`src/rtl/mc_pkg.sv`:
```
// mc_pkg: state, ALU, mux-select and cmd encodings for the multicycle controller
package mc_pkg;
  typedef enum logic [3:0] {
    FETCH, DECODE, MEMADR, MEMRD, MEMWB, MEMWR, EXECR, EXECI, ALUWB, BRANCH
  } state_t;
  localparam logic [2:0] ALU_ADD = 3'b000;
  localparam logic [2:0] ALU_SUB = 3'b001;
  localparam logic [2:0] ALU_AND = 3'b010;
  localparam logic [2:0] ALU_ORR = 3'b011;
  localparam logic [2:0] ALU_EOR = 3'b100;
  localparam logic [1:0] SRCB_REG = 2'b00;
  localparam logic [1:0] SRCB_IMM = 2'b01;
  localparam logic [1:0] SRCB_4 = 2'b10;
  localparam logic [1:0] RES_ALUOUT = 2'b00;
  localparam logic [1:0] RES_DATA = 2'b01;
  localparam logic [1:0] RES_ALU = 2'b10;
  localparam logic [3:0] CMD_ADD = 4'b0100;
  localparam logic [3:0] CMD_SUB = 4'b0010;
  localparam logic [3:0] CMD_AND = 4'b0000;
  localparam logic [3:0] CMD_ORR = 4'b1100;
  localparam logic [3:0] CMD_EOR = 4'b0001;
  localparam logic [3:0] CMD_CMP = 4'b1010;
endpackage

```
`src/rtl/mc_alu_decode.sv`:
```
// mc_alu_decode: maps Funct and CondEx to ALU op, flag writes, NoWrite and illegal cmd (ADD, quiet when alu_op=0)
module mc_alu_decode
  import mc_pkg::*;
(
  input  logic       alu_op,
  input  logic [5:0] funct,
  input  logic       cond_ex,
  output logic [2:0] alu_control,
  output logic [1:0] flag_w,
  output logic       no_write,
  output logic       illegal_cmd
);
  logic arith;
  always_comb begin
    alu_control = ALU_ADD;
    arith = 1'b0;
    no_write = 1'b0;
    illegal_cmd = 1'b0;
    if (alu_op)
      case (funct[4:1])
        CMD_ADD: arith = 1'b1;
        CMD_SUB: begin alu_control = ALU_SUB; arith = 1'b1; end
        CMD_AND: alu_control = ALU_AND;
        CMD_ORR: alu_control = ALU_ORR;
        CMD_EOR: alu_control = ALU_EOR;
        CMD_CMP: begin alu_control = ALU_SUB; arith = 1'b1; no_write = 1'b1; end
        default: illegal_cmd = 1'b1;
      endcase
    flag_w = {2{alu_op & funct[0] & cond_ex}} & {1'b1, arith};
  end
endmodule

```
`src/rtl/multicycle_controller.sv`:
```
// multicycle_controller: per-instruction sequencing FSM driving datapath muxes/enables and a ready-handshaked memory port
module multicycle_controller
  import mc_pkg::*;
#(
  parameter logic [3:0] PC_REG = 4'd15,
  parameter int unsigned FETCH_TIMEOUT = 0
) (
  input  logic       clk,
  input  logic       reset,
  input  logic [1:0] Op,
  input  logic [5:0] Funct,
  input  logic [3:0] Rd,
  input  logic       CondEx,
  input  logic       mem_ready,
  output logic       IRWrite,
  output logic       AdrSrc,
  output logic       ALUSrcA,
  output logic [1:0] ALUSrcB,
  output logic [1:0] ResultSrc,
  output logic [1:0] ImmSrc,
  output logic [1:0] RegSrc,
  output logic [2:0] ALUControl,
  output logic [1:0] FlagW,
  output logic       PCWrite,
  output logic       RegWrite,
  output logic       MemWrite,
  output logic       mem_req,
  output logic       instr_done,
  output logic       illegal,
  output logic       mem_err
);
  state_t state, next;
  logic [31:0] cnt;
  logic alu_op, no_write, illegal_cmd, nowrite_q, timeout_hit, rw, pcs;
  assign alu_op = (state == EXECR || state == EXECI) && !reset;
  assign timeout_hit = FETCH_TIMEOUT != 0 && state == FETCH && !mem_ready && cnt + 32'd1 == FETCH_TIMEOUT;
  mc_alu_decode u_dec (
    .alu_op(alu_op),
    .funct(Funct),
    .cond_ex(CondEx),
    .alu_control(ALUControl),
    .flag_w(FlagW),
    .no_write(no_write),
    .illegal_cmd(illegal_cmd)
  );
  always_ff @(posedge clk)
    if (reset) begin
      state <= FETCH;
      cnt <= '0;
      nowrite_q <= 1'b0;
    end else begin
      state <= next;
      cnt <= (state != FETCH || mem_ready || timeout_hit) ? '0 : cnt + 32'd1;
      if (alu_op) nowrite_q <= no_write | illegal_cmd;
    end
  always_comb begin
    next = state;
    IRWrite = 1'b0;
    AdrSrc = 1'b0;
    ALUSrcA = 1'b0;
    ALUSrcB = SRCB_REG;
    ResultSrc = RES_ALUOUT;
    PCWrite = 1'b0;
    MemWrite = 1'b0;
    mem_req = 1'b0;
    instr_done = 1'b0;
    illegal = 1'b0;
    mem_err = 1'b0;
    rw = 1'b0;
    case (state)
      FETCH: begin
        mem_req = 1'b1;
        ALUSrcA = 1'b1;
        ALUSrcB = SRCB_4;
        ResultSrc = RES_ALU;
        IRWrite = mem_ready;
        PCWrite = mem_ready;
        mem_err = timeout_hit;
        next = mem_ready ? DECODE : FETCH;
      end
      DECODE: begin
        ALUSrcA = 1'b1;
        ALUSrcB = SRCB_4;
        ResultSrc = RES_ALU;
        illegal = Op == 2'b11;
        next = Op == 2'b01 ? MEMADR : Op == 2'b10 ? BRANCH : Op == 2'b11 ? FETCH : Funct[5] ? EXECI : EXECR;
      end
      MEMADR: begin
        ALUSrcB = SRCB_IMM;
        next = Funct[0] ? MEMRD : MEMWR;
      end
      MEMRD: begin
        mem_req = 1'b1;
        AdrSrc = 1'b1;
        next = mem_ready ? MEMWB : MEMRD;
      end
      MEMWR: begin
        mem_req = CondEx;
        AdrSrc = 1'b1;
        MemWrite = CondEx;
        instr_done = mem_ready | ~CondEx;
        next = instr_done ? FETCH : MEMWR;
      end
      MEMWB: begin
        ResultSrc = RES_DATA;
        rw = CondEx;
        instr_done = 1'b1;
        next = FETCH;
      end
      EXECR: begin
        illegal = illegal_cmd;
        next = ALUWB;
      end
      EXECI: begin
        ALUSrcB = SRCB_IMM;
        illegal = illegal_cmd;
        next = ALUWB;
      end
      ALUWB: begin
        rw = CondEx & ~nowrite_q;
        instr_done = 1'b1;
        next = FETCH;
      end
      BRANCH: begin
        ALUSrcB = SRCB_IMM;
        ResultSrc = RES_ALU;
        PCWrite = CondEx;
        instr_done = 1'b1;
        next = FETCH;
      end
      default: next = FETCH;
    endcase
    pcs = rw && Rd == PC_REG;
    RegWrite = rw & ~pcs;
    PCWrite = PCWrite | pcs;
    ImmSrc = Op;
    RegSrc = {Op == 2'b01, Op == 2'b10};
    if (reset)
      {IRWrite, AdrSrc, ALUSrcA, ALUSrcB, ResultSrc, ImmSrc, RegSrc, PCWrite, RegWrite, MemWrite, mem_req, instr_done, illegal, mem_err} = '0;
  end
endmodule

```
`config.mk`:
```
export PLATFORM = ihp-sg13g2
export DESIGN_NAME = multicycle_controller
export DESIGN_NICKNAME = d
export VERILOG_FILES = /design/src/rtl/mc_pkg.sv /design/src/rtl/mc_alu_decode.sv /design/src/rtl/multicycle_controller.sv
export SDC_FILE = /design/constraint.sdc
export NUM_CORES = 1
export LEC_CHECK = 0
export BUFFER_PORTS_ARGS = -buffer_cell sg13g2_buf_4
export CAP_MARGIN = 20
export CORE_MARGIN = 25
export CORE_UTILIZATION = 25
export CTS_CLUSTER_DIAMETER = 50
export DETAILED_ROUTE_END_ITERATION = 6
export SLEW_MARGIN = 40
export SYNTH_ARGS = -nofsm -noshare
export SYNTH_HDL_FRONTEND = slang
export SYNTH_SLANG_ARGS = --single-unit
```
`constraint.sdc`:
```
create_clock -name clk -period 2.2 [get_ports clk]
set_input_delay 0.44 -clock clk [delete_from_list [all_inputs] [get_ports clk]]
set_output_delay 0.44 -clock clk [all_outputs]
set_load 0.03 [all_outputs]
```
After elaboration in Yosys (flattened, before gate mapping)
Cells that the tools add are included.
- register bits: 5
- bits in latches: 0
- bits in writable memories: 0
- memory bits (read-only): 0
- bits of input ports: 16
- output and inout port bits: 23
- word-level logic and storage cells: 88
- memories: 0
- add/sub/neg operators: 0
- multipliers: 0
- div/mod/pow operators: 0
- magnitude comparators: 0
- equality and inequality tests: 18
- shift-type cells: 0
- muxes and demuxes: 41
- bitwise logic cells: 11
- reduce and logical (&&, ||, !) cells: 16
- operators with widths (operator ; number):
    one-hot mux 4 bit (6 select lines) ; 1
    two-way mux 1 bit ; 21
    equality test 4 x 3 -> 1 bit (second input constant) ; 5
    equality test 4 bit (second input constant) ; 5
    two-way mux 3 bit ; 5
    equality test 4 x 2 -> 1 bit (second input constant) ; 3
    one-hot mux 3 bit (4 select lines) ; 1
    OR reduction 3 bit ; 4
    one-hot mux 1 bit (2 select lines) ; 5
    OR reduction 2 bit ; 5
    equality test 4 x 1 -> 1 bit (second input constant) ; 2
    logical NOT 4 bit ; 2
    two-way mux 2 bit ; 4
    two-way mux 4 bit ; 2
    one-hot mux 2 bit (2 select lines) ; 2
    OR reduction 6 bit ; 1
    bitwise AND 1 bit ; 4
    equality test 2 bit (second input constant) ; 2
    inverter 1 bit ; 3
    bitwise OR 1 bit ; 3
    bitwise AND 2 bit ; 1
    equality test 2 x 1 -> 1 bit (second input constant) ; 1
    logical AND 1 bit ; 2
    logical NOT 1 bit ; 1
    logical OR 1 bit ; 1

Longest topological paths before layout
Gate-level depths: netlist (run 1).
- depth in word-level cells: 7
- depth in mapped cells: 6
- mapped depth without buffers: 4

Cells and area by module
Synthesis (run 1) repeated with hierarchy kept, for this count alone.
- cell total of the unflattened synthesis: 109
- area total of the unflattened synthesis: 1231.9 sq um
- modules (own cells, without submodules) (module ; times used ; cells an instance ; area each (sq um) ; seq. area each (sq um)):
    multicycle_controller ; 1 ; 91 ; 1054.1 ; 244.9
    mc_alu_decode ; 1 ; 18 ; 177.8 ; 0.0

Least setup slack after synthesis (run 1)
Ideal clock, no wire load.
- path kind: input -> output
- start point: input port reset
- end point: output port ALUSrcB[1]
- arrival: 1096 ps
- required time: 1760 ps
- setup slack: 664 ps
- stages: 3
- path buffers: 1
- cell sequence: nor3_1 nor2b_1 buf_1
- cells in the longest elaborated chain, start to end: 1
- RTL lines (what ; line ; text):
    start: declaration ; multicycle_controller.sv:9 ; input logic reset,
    two-way mux 2 bit ; multicycle_controller.sv:138 ; if (reset)
    end: declaration ; multicycle_controller.sv:18 ; output logic [1:0] ALUSrcB,
Every way passes these cells.

Worst setup path in the final report (run 1)
- start point: register state[2]
- end point: output port ALUControl[0]
- cells in the longest elaborated chain, start to end: 4
- elaborated cells on any way between the ends: 5
- those cells by class: 2 x eq/ne; 1 x mux; 2 x reduce/logical
- RTL lines (what ; line ; text):
    start: declaration ; multicycle_controller.sv:32 ; state_t state, next;
    start signal: assignment ; multicycle_controller.sv:52 ; state <= next;
    equality test 4 x 3 -> 1 bit ; multicycle_controller.sv:35 ; assign alu_op = (state == EXECR || state == EXECI) && !reset;
    logical OR 1 bit * ; multicycle_controller.sv:35 ;
    logical AND 1 bit * ; multicycle_controller.sv:35 ;
    two-way mux 3 bit * ; mc_alu_decode.sv:19 ; if (alu_op)
    end: declaration ; multicycle_controller.sv:22 ; output logic [2:0] ALUControl,
Every way passes the cells marked *; elsewhere a longest branch is shown, timed or not.

==> impl_metrics.json, run 1 <==
{
  "cp.arrival_ps": 1260,
  "crit_path_top_delay_cell": "dfrbpq_1",
  "die_y_um": 121,
  "status": "completed",
  "critPathRequiredTime_ps": 1760,
  "r2r-end": "state[0]",
  "drtIter0Drc": 76,
  "grt_max_degree": 9,
  "htree_levels": 1,
  "dp_hpwl_mm": 3.50,
  "drc_errors": 0,
  "fin_crit_sh": 0.775,
  "worst-path-buf-inv": 2,
  "rsz0062_at_grt": "false",
  "synth_common_cells": "13 x a21oi_1, 12 x nor2_1, 9 x o21ai_1",
  "cts_num_sinks": 5,
  "ys_seq_area_frac": 0.194,
  "core_area_mm2": 0.00480,
  "post_cts_resized": 0,
  "p_leak_nw": 194,
  "cp_top_family": "simple AND/OR/NAND/NOR gates",
  "path_class": "flop to output pin",
  "cp-startpoint": "state[2]",
  "io_pins": 39,
  "setup_tns_ps": 0,
  "cts_setup_buffers": 0,
  "finalPower_uw": 336,
  "port_buffers": 37,
  "min_path_type": "flop to flop",
  "drive_gt1_frac": 0.284,
  "ant_nets": 0,
  "fin_skew_ps": 0.559,
  "slew_headroom": 0.914,
  "wirelength_mm": 3.92,
  "drv_fanout": 0,
  "rows": 18,
  "dieWidth_um": 121,
  "tap_cells": 0,
  "routed_via_density": 5.55,
  "numCtsBuffers": 3,
  "final_cells": 155,
  "powerDensity_mw_per_mm2": 185,
  "yosysTopAreaCellShare": 0.194,
  "critical_path.cell_chain": "buf_1, nand3b_1, or2_2, nor3_1, buf_4",
  "antenna_cells": 0,
  "crit_fanout": 7,
  "nets": 172,
  "slowest_delay_ps": 230,
  "yosysMostFrequentCell": "a21oi_1",
  "cp-start-kind": "flop",
  "area_delta_synth_final_pct": 43.6,
  "rrSetupSlack_ps": 1130,
  "ys.flop_type": "dfrbpq_1",
  "clkTransAtPathRegs_ps": 30,
  "synth_cell_types": 30,
  "clock-root-buffer": "buf_4",
  "cp.depth": 5,
  "start_util": 0.263,
  "synthCells": 111,
  "worstRegToRegCells": 6,
  "worst_ir_drop_vdd_v": 0.00221,
  "syn_area_per_cell_um2": 11.4,
  "vias": 861,
  "holdBufCountCts": 0,
  "setup_viol": 0,
  "synth_area_leader_cell": "dfrbpq_1",
  "ys_ff_latch": 5,
  "cts_tree": "done",
  "min_period_ps": 1700,
  "timing.rr.start": "state[1]",
  "antenna_found_initial": 0,
  "clk_latency_ps": 150,
  "routedLengthmetal2_mm": 2.01,
  "cp-end-kind": "output pin",
  "synth_warnings": 1,
  "grt_pass1_vias": 885,
  "num-fill-cells": 337,
  "wl_metal3_mm": 1.89,
  "critPathCapture": "ALUControl[0]",
  "fp.dieArea_mm2": 0.0146,
  "firstDrtPassIters": 4,
  "tightest_slew_ps": 217,
  "hold_viol": 0,
  "ys_top_cells_by_area": "dfrbpq_1 19%, a21oi_1 9.4%, nor2_1 6.9%",
  "grt_remaining_overflow": 0,
  "gr-usage-all-layers": 0.0369,
  "routedWlPerCell_um": 25.3,
  "cap_violations": 0,
  "routed-wl-metal4_um": 16,
  "grt_pass1_wl_mm": 5.84,
  "synth_area_mm2": 0.00126,
  "clock_path_buffers": 2,
  "routabilityCongestion": 0.586,
  "place_inst": 151,
  "timing.fmax_mhz": 587,
  "drv_slew": 0
}
[routing by layer]
layer   GRT usage  part of all wire  up-vias
Metal5          0                 0        -
Metal4          0            0.0041        0
Metal3     0.0604              0.48        8
Metal2     0.0903              0.51      389
Metal1          -                 -      464
[cells in the final DEF, fill, tap and decap left out, drive strengths merged, types with 2 or more instances in the layout]
cell type  instances
nor3               9
a21oi             13
nand2              5
nor4               3
o21ai              9
nor2b              8
inv                8
and3               2
and2               4
nand3              5
nand2b             9
or2                2
nor2              12
dfrbpq             5
a22oi              2
tiehi              5
nand3b             2
buf               47
[state kept, by name, indices dropped and copies added, names as in the netlist]
register,count
state,4
nowrite_q,1
[tightest hold or removal path, delay by kind of cell, from the launching register on]
| family | cells | cell delay [ps] |
|---|---|---|
| flops | 1 | 180 |
| simple gates | 1 | 40 |
| compound gates | 1 | 80 |
[cell families after synthesis]
kind of cell / Yosys count / share of synthesized area
AND/OR/NAND/NOR: 62 / 0.459
AO/OA/AOI/OAI: 25 / 0.187
other: 2 / 0.0115
multiplexers: 1 / 0.0144
buffers and inverters: 15 / 0.122
XOR/XNOR: 1 / 0.0115
flip-flops: 5 / 0.194
[layout make-up]
class                      count  area, um2  share of cell area
tie                            6       43.5              0.0240
multi-input combinational     89        847               0.468
timing repair buffer          44        588               0.325
clock buffer                   3       43.5              0.0240
clock inverter                 1       5.44             0.00301
sequential                     5        245               0.135
inverter                       7       38.1              0.0210
[worst min-delay path by stage]
| stage | startpoint | end | depth (start not counted) |
|---|---|---|---|
| after floorplan | nowrite_q | nowrite_q | 2 |
| after global placement | nowrite_q | nowrite_q | 2 |
| after detailed placement | nowrite_q | nowrite_q | 2 |
| after CTS | nowrite_q | nowrite_q | 2 |
| after global routing | nowrite_q | nowrite_q | 2 |
| final | nowrite_q | nowrite_q | 2 |
[per-stage QoR]
step / cell area, um2 / utilization / setup slack [ps] / hold slack, ps
2_1_floorplan: 1290 / - / 664 / 299
3_3_place_gp: 1760 / 0.367 / 668 / 332
3_5_place_dp: 1760 / 0.367 / 636 / 330
4_1_cts: 1810 / 0.377 / 493 / 340
5_1_grt: 1810 / 0.377 / 391 / 368
6_report: 1810 / 0.377 / 496 / 336
[where the power goes]
| group | switching (mW) | total [mW] | internal (mW) |
|---|---|---|---|
| clock | 0.0216 | 0.0726 | 0.0509 |
| combinational | 0.0711 | 0.128 | 0.0573 |
| sequential | 0.00448 | 0.135 | 0.130 |
| total | 0.0972 | 0.336 | 0.238 |
(Power assumes the default switching activity.)
==> inputs of run 2 (changes only) <==
--- a/config.mk
+++ b/config.mk
@@ -5,6 +5,7 @@
 export SDC_FILE = /design/constraint.sdc
 export NUM_CORES = 1
 export LEC_CHECK = 0
+export ABC_AREA = 1
 export BUFFER_PORTS_ARGS = -buffer_cell sg13g2_buf_4
 export CAP_MARGIN = 20
 export CORE_MARGIN = 25
==> constraint.sdc (replaced) <==
create_clock -name clk -period 1.48 [get_ports clk]
set_input_delay 0.296 -clock clk [delete_from_list [all_inputs] [get_ports clk]]
set_output_delay 0.296 -clock clk [all_outputs]
set_load 0.03 [all_outputs]
==> run 2 against run 1 <==
Global-route usage shrank 0.24 points. Combinational power rose by 25%. Flip-flop and latch count did not move. Power increased by 31%. Critical path depth grew 1. Design area down 4.2%. Wire length shrank 13%. Final cell count rose by 3.9%. Worst hold slack better by 23 ps. Clock power is 9.0% higher. Register-to-register slack worse by 590 ps. Sequential power up 47%. Largest cell class unchanged.
==> impl_metrics.json, run 2 <==
{
  "critPathRequiredTime_ps": 1180,
  "grtUsagemetal3": 0.0599,
  "synth_common_cells": "26 x nor2_1, 18 x nand2_1, 15 x inv_1",
  "use_metal2": 0.0802,
  "finalPower_uw": 439,
  "rrSetupSlack_ps": 540,
  "worst_ir_drop_vdd_v": 0.00341,
  "dieWidth_um": 118,
  "pre_cts_slack_ps": 222,
  "routabilityCongestion": 0.539,
  "area_delta_synth_final_pct": 48.7,
  "setup_viol": 0,
  "rows": 17,
  "routed-wl-metal4_um": 57,
  "drive_gt1_frac": 0.286,
  "holdBufCountCts": 0,
  "grt_pass1_vias": 899,
  "wirelength_mm": 3.40,
  "synth_cell_types": 23,
  "top_register": "state",
  "yosysTopAreaCellShare": 0.210,
  "clock-root-buffer": "buf_2",
  "gr-usage-all-layers": 0.0345,
  "antenna_cells": 0,
  "hold_depth": 3,
  "routed_via_density": 5.15,
  "cp-end-kind": "output pin",
  "io_pins": 39,
  "ys_top_cells_by_area": "dfrbpq_1 21%, nor2_1 16%, nand2_1 11%",
  "worstRegToRegCells": 6,
  "tap_cells": 0,
  "yosysMostFrequentCell": "nor2_1",
  "final_common_cell": "buf_4",
  "drc_errors": 0,
  "synthCells": 118,
  "top_regs": "state x4, nowrite_q x1",
  "ys_ff_latch": 5,
  "post_cts_resized": 0,
  "synth_warnings": 1,
  "clk_latency_ps": 150,
  "synth_area_mm2": 0.00117,
  "start_util": 0.268,
  "core_area_mm2": 0.00435,
  "min_from": "Op[1]",
  "cts_setup_buffers": 0,
  "fin_area_mm2": 0.00173,
  "crit_fanout": 6,
  "setup_tns_ps": 0,
  "timing.rr.start": "state[1]",
  "r2r-end": "state[2]",
  "status": "completed",
  "placed_area_mm2": 0.00170,
  "grt_pass1_wl_mm": 5.34,
  "final_cells": 161,
  "dp_hpwl_mm": 3.07,
  "min_period_ps": 1330,
  "firstDrtPassIters": 4,
  "routedLengthmetal2_mm": 1.74,
  "rsz0062_at_grt": "false",
  "cts_num_sinks": 5,
  "cap_violations": 0,
  "place_inst": 157,
  "port_buffers": 37,
  "clock_path_buffers": 2,
  "regArea_um2": 245,
  "min_path_type": "primary input to flop",
  "setup_ws_ps": 147,
  "largest_reg_flops": 4,
  "cts_tree": "done",
  "drv_slew": 0,
  "top_usage_layer": "Metal2",
  "whs_ps": 359,
  "slew_headroom": 0.885,
  "vias": 829,
  "ant_nets": 0,
  "cp.arrival_ps": 1040,
  "ys.flop_type": "dfrbpq_1",
  "grt_remaining_overflow": 0,
  "numCtsBuffers": 3,
  "antenna_found_initial": 0,
  "fin_skew_ps": 6.40,
  "utilization": 0.399,
  "multi_input_area_um2": 766,
  "tightest_slew_ps": 288,
  "p_leak_nw": 173,
  "timing.fmax_mhz": 750,
  "cp-start-kind": "flop",
  "wl_metal3_mm": 1.61,
  "nets": 178,
  "whs_endpoint": "state[3]",
  "mostFrequentLayoutCells": "37 x buf_4, 26 x nor2_1, 18 x nand2_1",
  "clkTransAtPathRegs_ps": 40,
  "fp.dieArea_mm2": 0.0140,
  "routedWlPerCell_um": 21.1,
  "drv_fanout": 0,
  "powerDensity_mw_per_mm2": 253,
  "synth_area_leader_cell": "dfrbpq_1",
  "syn_area_per_cell_um2": 9.89,
  "grt_max_degree": 9,
  "path_class": "flop to output pin",
  "num-fill-cells": 299,
  "die_y_um": 118,
  "drtIter0Drc": 19,
  "htree_levels": 1,
  "hold_viol": 0,
  "ys_seq_area_frac": 0.210,
  "fin_crit_sh": 0.901,
  "grtUsagemetal4": 0
}
run 2: cell count changes after synthesis, sizes merged, moves of 5 or more:
cell	change
nand2	+13
nor2b	-6
nand2b	-7
o21ai	-5
nor2	+16
nand3	+8
inv	+10
run 2: cells by family after synthesis:
| logic type | Yosys count | share of synthesized area |
|---|---|---|
| DFF | 5 | 0.210 |
| AOI/OAI and AO/OA | 17 | 0.135 |
| other | 2 | 0.0124 |
| buffers and inverters | 21 | 0.121 |
| and+or+nand+nor | 73 | 0.521 |
run 2: area by class of cell:
type | instances | share of cell area
multi-input combinational | 90 | 0.441
sequential | 5 | 0.141
inverter | 17 | 0.0554
timing repair buffer | 39 | 0.318
tie | 6 | 0.0251
clock buffer | 3 | 0.0157
clock inverter | 1 | 0.00314
run 2: report_power, final:
part | total [mW] | switching, mW | internal [mW]
Clock | 0.0791 | 0.0371 | 0.0418
Sequential | 0.199 | 0.00666 | 0.193
Combinational | 0.160 | 0.0916 | 0.0688
run 2: how the worst max path moves through the flow:
stage                    to  cells past startpoint  startpoint  slack [ps]
2_1_floorplan  ResultSrc[1]                      2       reset         140
4_1_cts            FlagW[0]                      6    state[1]         130
3_5_place_dp       FlagW[0]                      7       reset         220
6_report           FlagW[0]                      6    state[1]         150
3_3_place_gp       FlagW[0]                      7       reset         250
5_1_grt             PCWrite                      6    state[1]          20
run 2: per-layer routing:
layer,share of wire,up-vias
Metal1,-,459
Metal2,0.51,352
Metal3,0.47,18
Metal4,0.017,0
Metal5,0,-
run 2: critical path, stage by stage, from the launching register on:
cell and delay, ps:
dfrbpq_1 240, nand3_1 170, nor2b_2 110, inv_2 70, nor3_2 90, and2_1 110
buf_4 110
==> inputs of run 3 (changes only) <==
--- a/config.mk
+++ b/config.mk
@@ -5,7 +5,6 @@
 export SDC_FILE = /design/constraint.sdc
 export NUM_CORES = 1
 export LEC_CHECK = 0
-export ABC_AREA = 1
 export BUFFER_PORTS_ARGS = -buffer_cell sg13g2_buf_4
 export CAP_MARGIN = 20
 export CORE_MARGIN = 25
==> run 3 against run 2 <==
First-iteration DRC count is 130% higher. Critical endpoint is now ALUSrcB[0]. Wire length is 9.3% higher. Worst setup slack worse by 77 ps. Clock skew is 3.9 ps lower. Combinational power is 17% higher. Final cell count is 3.1% lower. Global-route usage hardly changed. Fmax is 5.5% lower. Sequential share of layout area is 0.73 points lower. Largest cell class unchanged. Non-clock buffer count is 6 higher.
==> impl_metrics.json, run 3 (synthesized netlist as in run 1, its figures left out) <==
{
  "num-fill-cells": 325,
  "rsz0062_at_grt": "false",
  "routed_via_density": 5.48,
  "wirelength_mm": 3.71,
  "tightest_slew_ps": 189,
  "slew_headroom": 0.925,
  "fin_skew_ps": 2.46,
  "clock_path_buffers": 2,
  "dieWidth_um": 121,
  "regArea_um2": 245,
  "drv_slew": 0,
  "grt_max_degree": 9,
  "io_pins": 39,
  "finalPower_uw": 505,
  "cp-start-kind": "flop",
  "min_period_ps": 1410,
  "antenna_cells": 0,
  "routabilityCongestion": 0.575,
  "wl_metal3_mm": 1.92,
  "mostFrequentLayoutCells": "40 x buf_4, 13 x a21oi_1, 12 x nor2_1",
  "cp-end-kind": "output pin",
  "setup_viol": 0,
  "critPathRequiredTime_ps": 1180,
  "antenna_found_initial": 0,
  "numCtsBuffers": 3,
  "dp_hpwl_mm": 3.28,
  "min_path_type": "primary input to flop",
  "setup_tns_ps": 0,
  "cp.arrival_ps": 1110,
  "crit_fanout": 8,
  "port_buffers": 37,
  "core_area_mm2": 0.00480,
  "routedLengthmetal2_mm": 1.78,
  "htree_levels": 1,
  "cts_tree": "done",
  "grt_remaining_overflow": 0,
  "fin_crit_sh": 0.953,
  "path_class": "flop to output pin",
  "vias": 855,
  "status": "completed",
  "final_common_cell": "buf_4",
  "placed_area_mm2": 0.00177,
  "drv_fanout": 0,
  "drive_gt1_frac": 0.301,
  "nets": 173,
  "clock-root-buffer": "buf_4",
  "cts_num_sinks": 5,
  "grt_pass1_wl_mm": 5.54,
  "rows": 18,
  "timing.fmax_mhz": 709,
  "routedWlPerCell_um": 23.8,
  "fin_area_mm2": 0.00183,
  "ant_nets": 0,
  "worst_ir_drop_vdd_v": 0.000894,
  "holdBufCountCts": 0,
  "clk_latency_ps": 160,
  "tap_cells": 0,
  "clkTransAtPathRegs_ps": 30,
  "whs_ps": 337,
  "post_cts_resized": 0,
  "top_regs": "state x4, nowrite_q x1",
  "powerDensity_mw_per_mm2": 276,
  "cap_violations": 0,
  "p_leak_nw": 196,
  "top_layer": "Metal4",
  "gr-usage-all-layers": 0.0349,
  "largest_reg_flops": 4,
  "top_register": "state",
  "multi_input_area_um2": 858,
  "start_util": 0.263,
  "grt_pass1_vias": 878,
  "fp.dieArea_mm2": 0.0146,
  "hold_viol": 0,
  "place_inst": 152,
  "die_y_um": 121,
  "cts_setup_buffers": 0,
  "drc_errors": 0,
  "final_cells": 156,
  "firstDrtPassIters": 4,
  "routed-wl-metal4_um": 14,
  "drtIter0Drc": 44,
  "area_delta_synth_final_pct": 45.0
}
run 3: metrics by stage:
step / setup slack (ps) / utilization
floorplan: 232 / -
global placement: 248 / 0.368
detailed placement: 241 / 0.368
CTS: 73.6 / 0.379
global route: 4.29 / 0.381
finish: 69.2 / 0.381
run 3: path summary, 6_finish.rpt:
path,startpoint,endpoint,slack (ps),cells after the start
worst max-delay path,state[1],ALUSrcB[0],70,6
worst max register to register,state[0],state[2],510,5
worst min register to register,nowrite_q,nowrite_q,340,2
worst min-delay path,Op[1],state[3],340,3
run 3: layer usage:
metal / track usage / vias up
Metal5: 0 / -
Metal2: 0.0808 / 387
Metal1: - / 464
Metal4: 0 / 0
Metal3: 0.0606 / 4
run 3: area by class of cell:
class	count	share of cell area
multi-input combinational	89	0.469
timing repair buffer	45	0.325
sequential	5	0.134
clock buffer	3	0.0238
tie	6	0.0238
inverter	7	0.0208
clock inverter	1	0.00298
run 3: worst max-delay path, cell delays in order (launching register included):
cell      delay, ps
dfrbpq_1        270
buf_1           170
nand2b_1        120
o21ai_1         110
a22oi_1          80
nor2_1           80
buf_4           120
run 3: power by group:
| part | switching (mW) | internal, mW |
|---|---|---|
| Clock | 0.0380 | 0.0758 |
| Combinational | 0.102 | 0.0859 |
| Sequential | 0.00953 | 0.194 |
| Total | 0.149 | 0.355 |
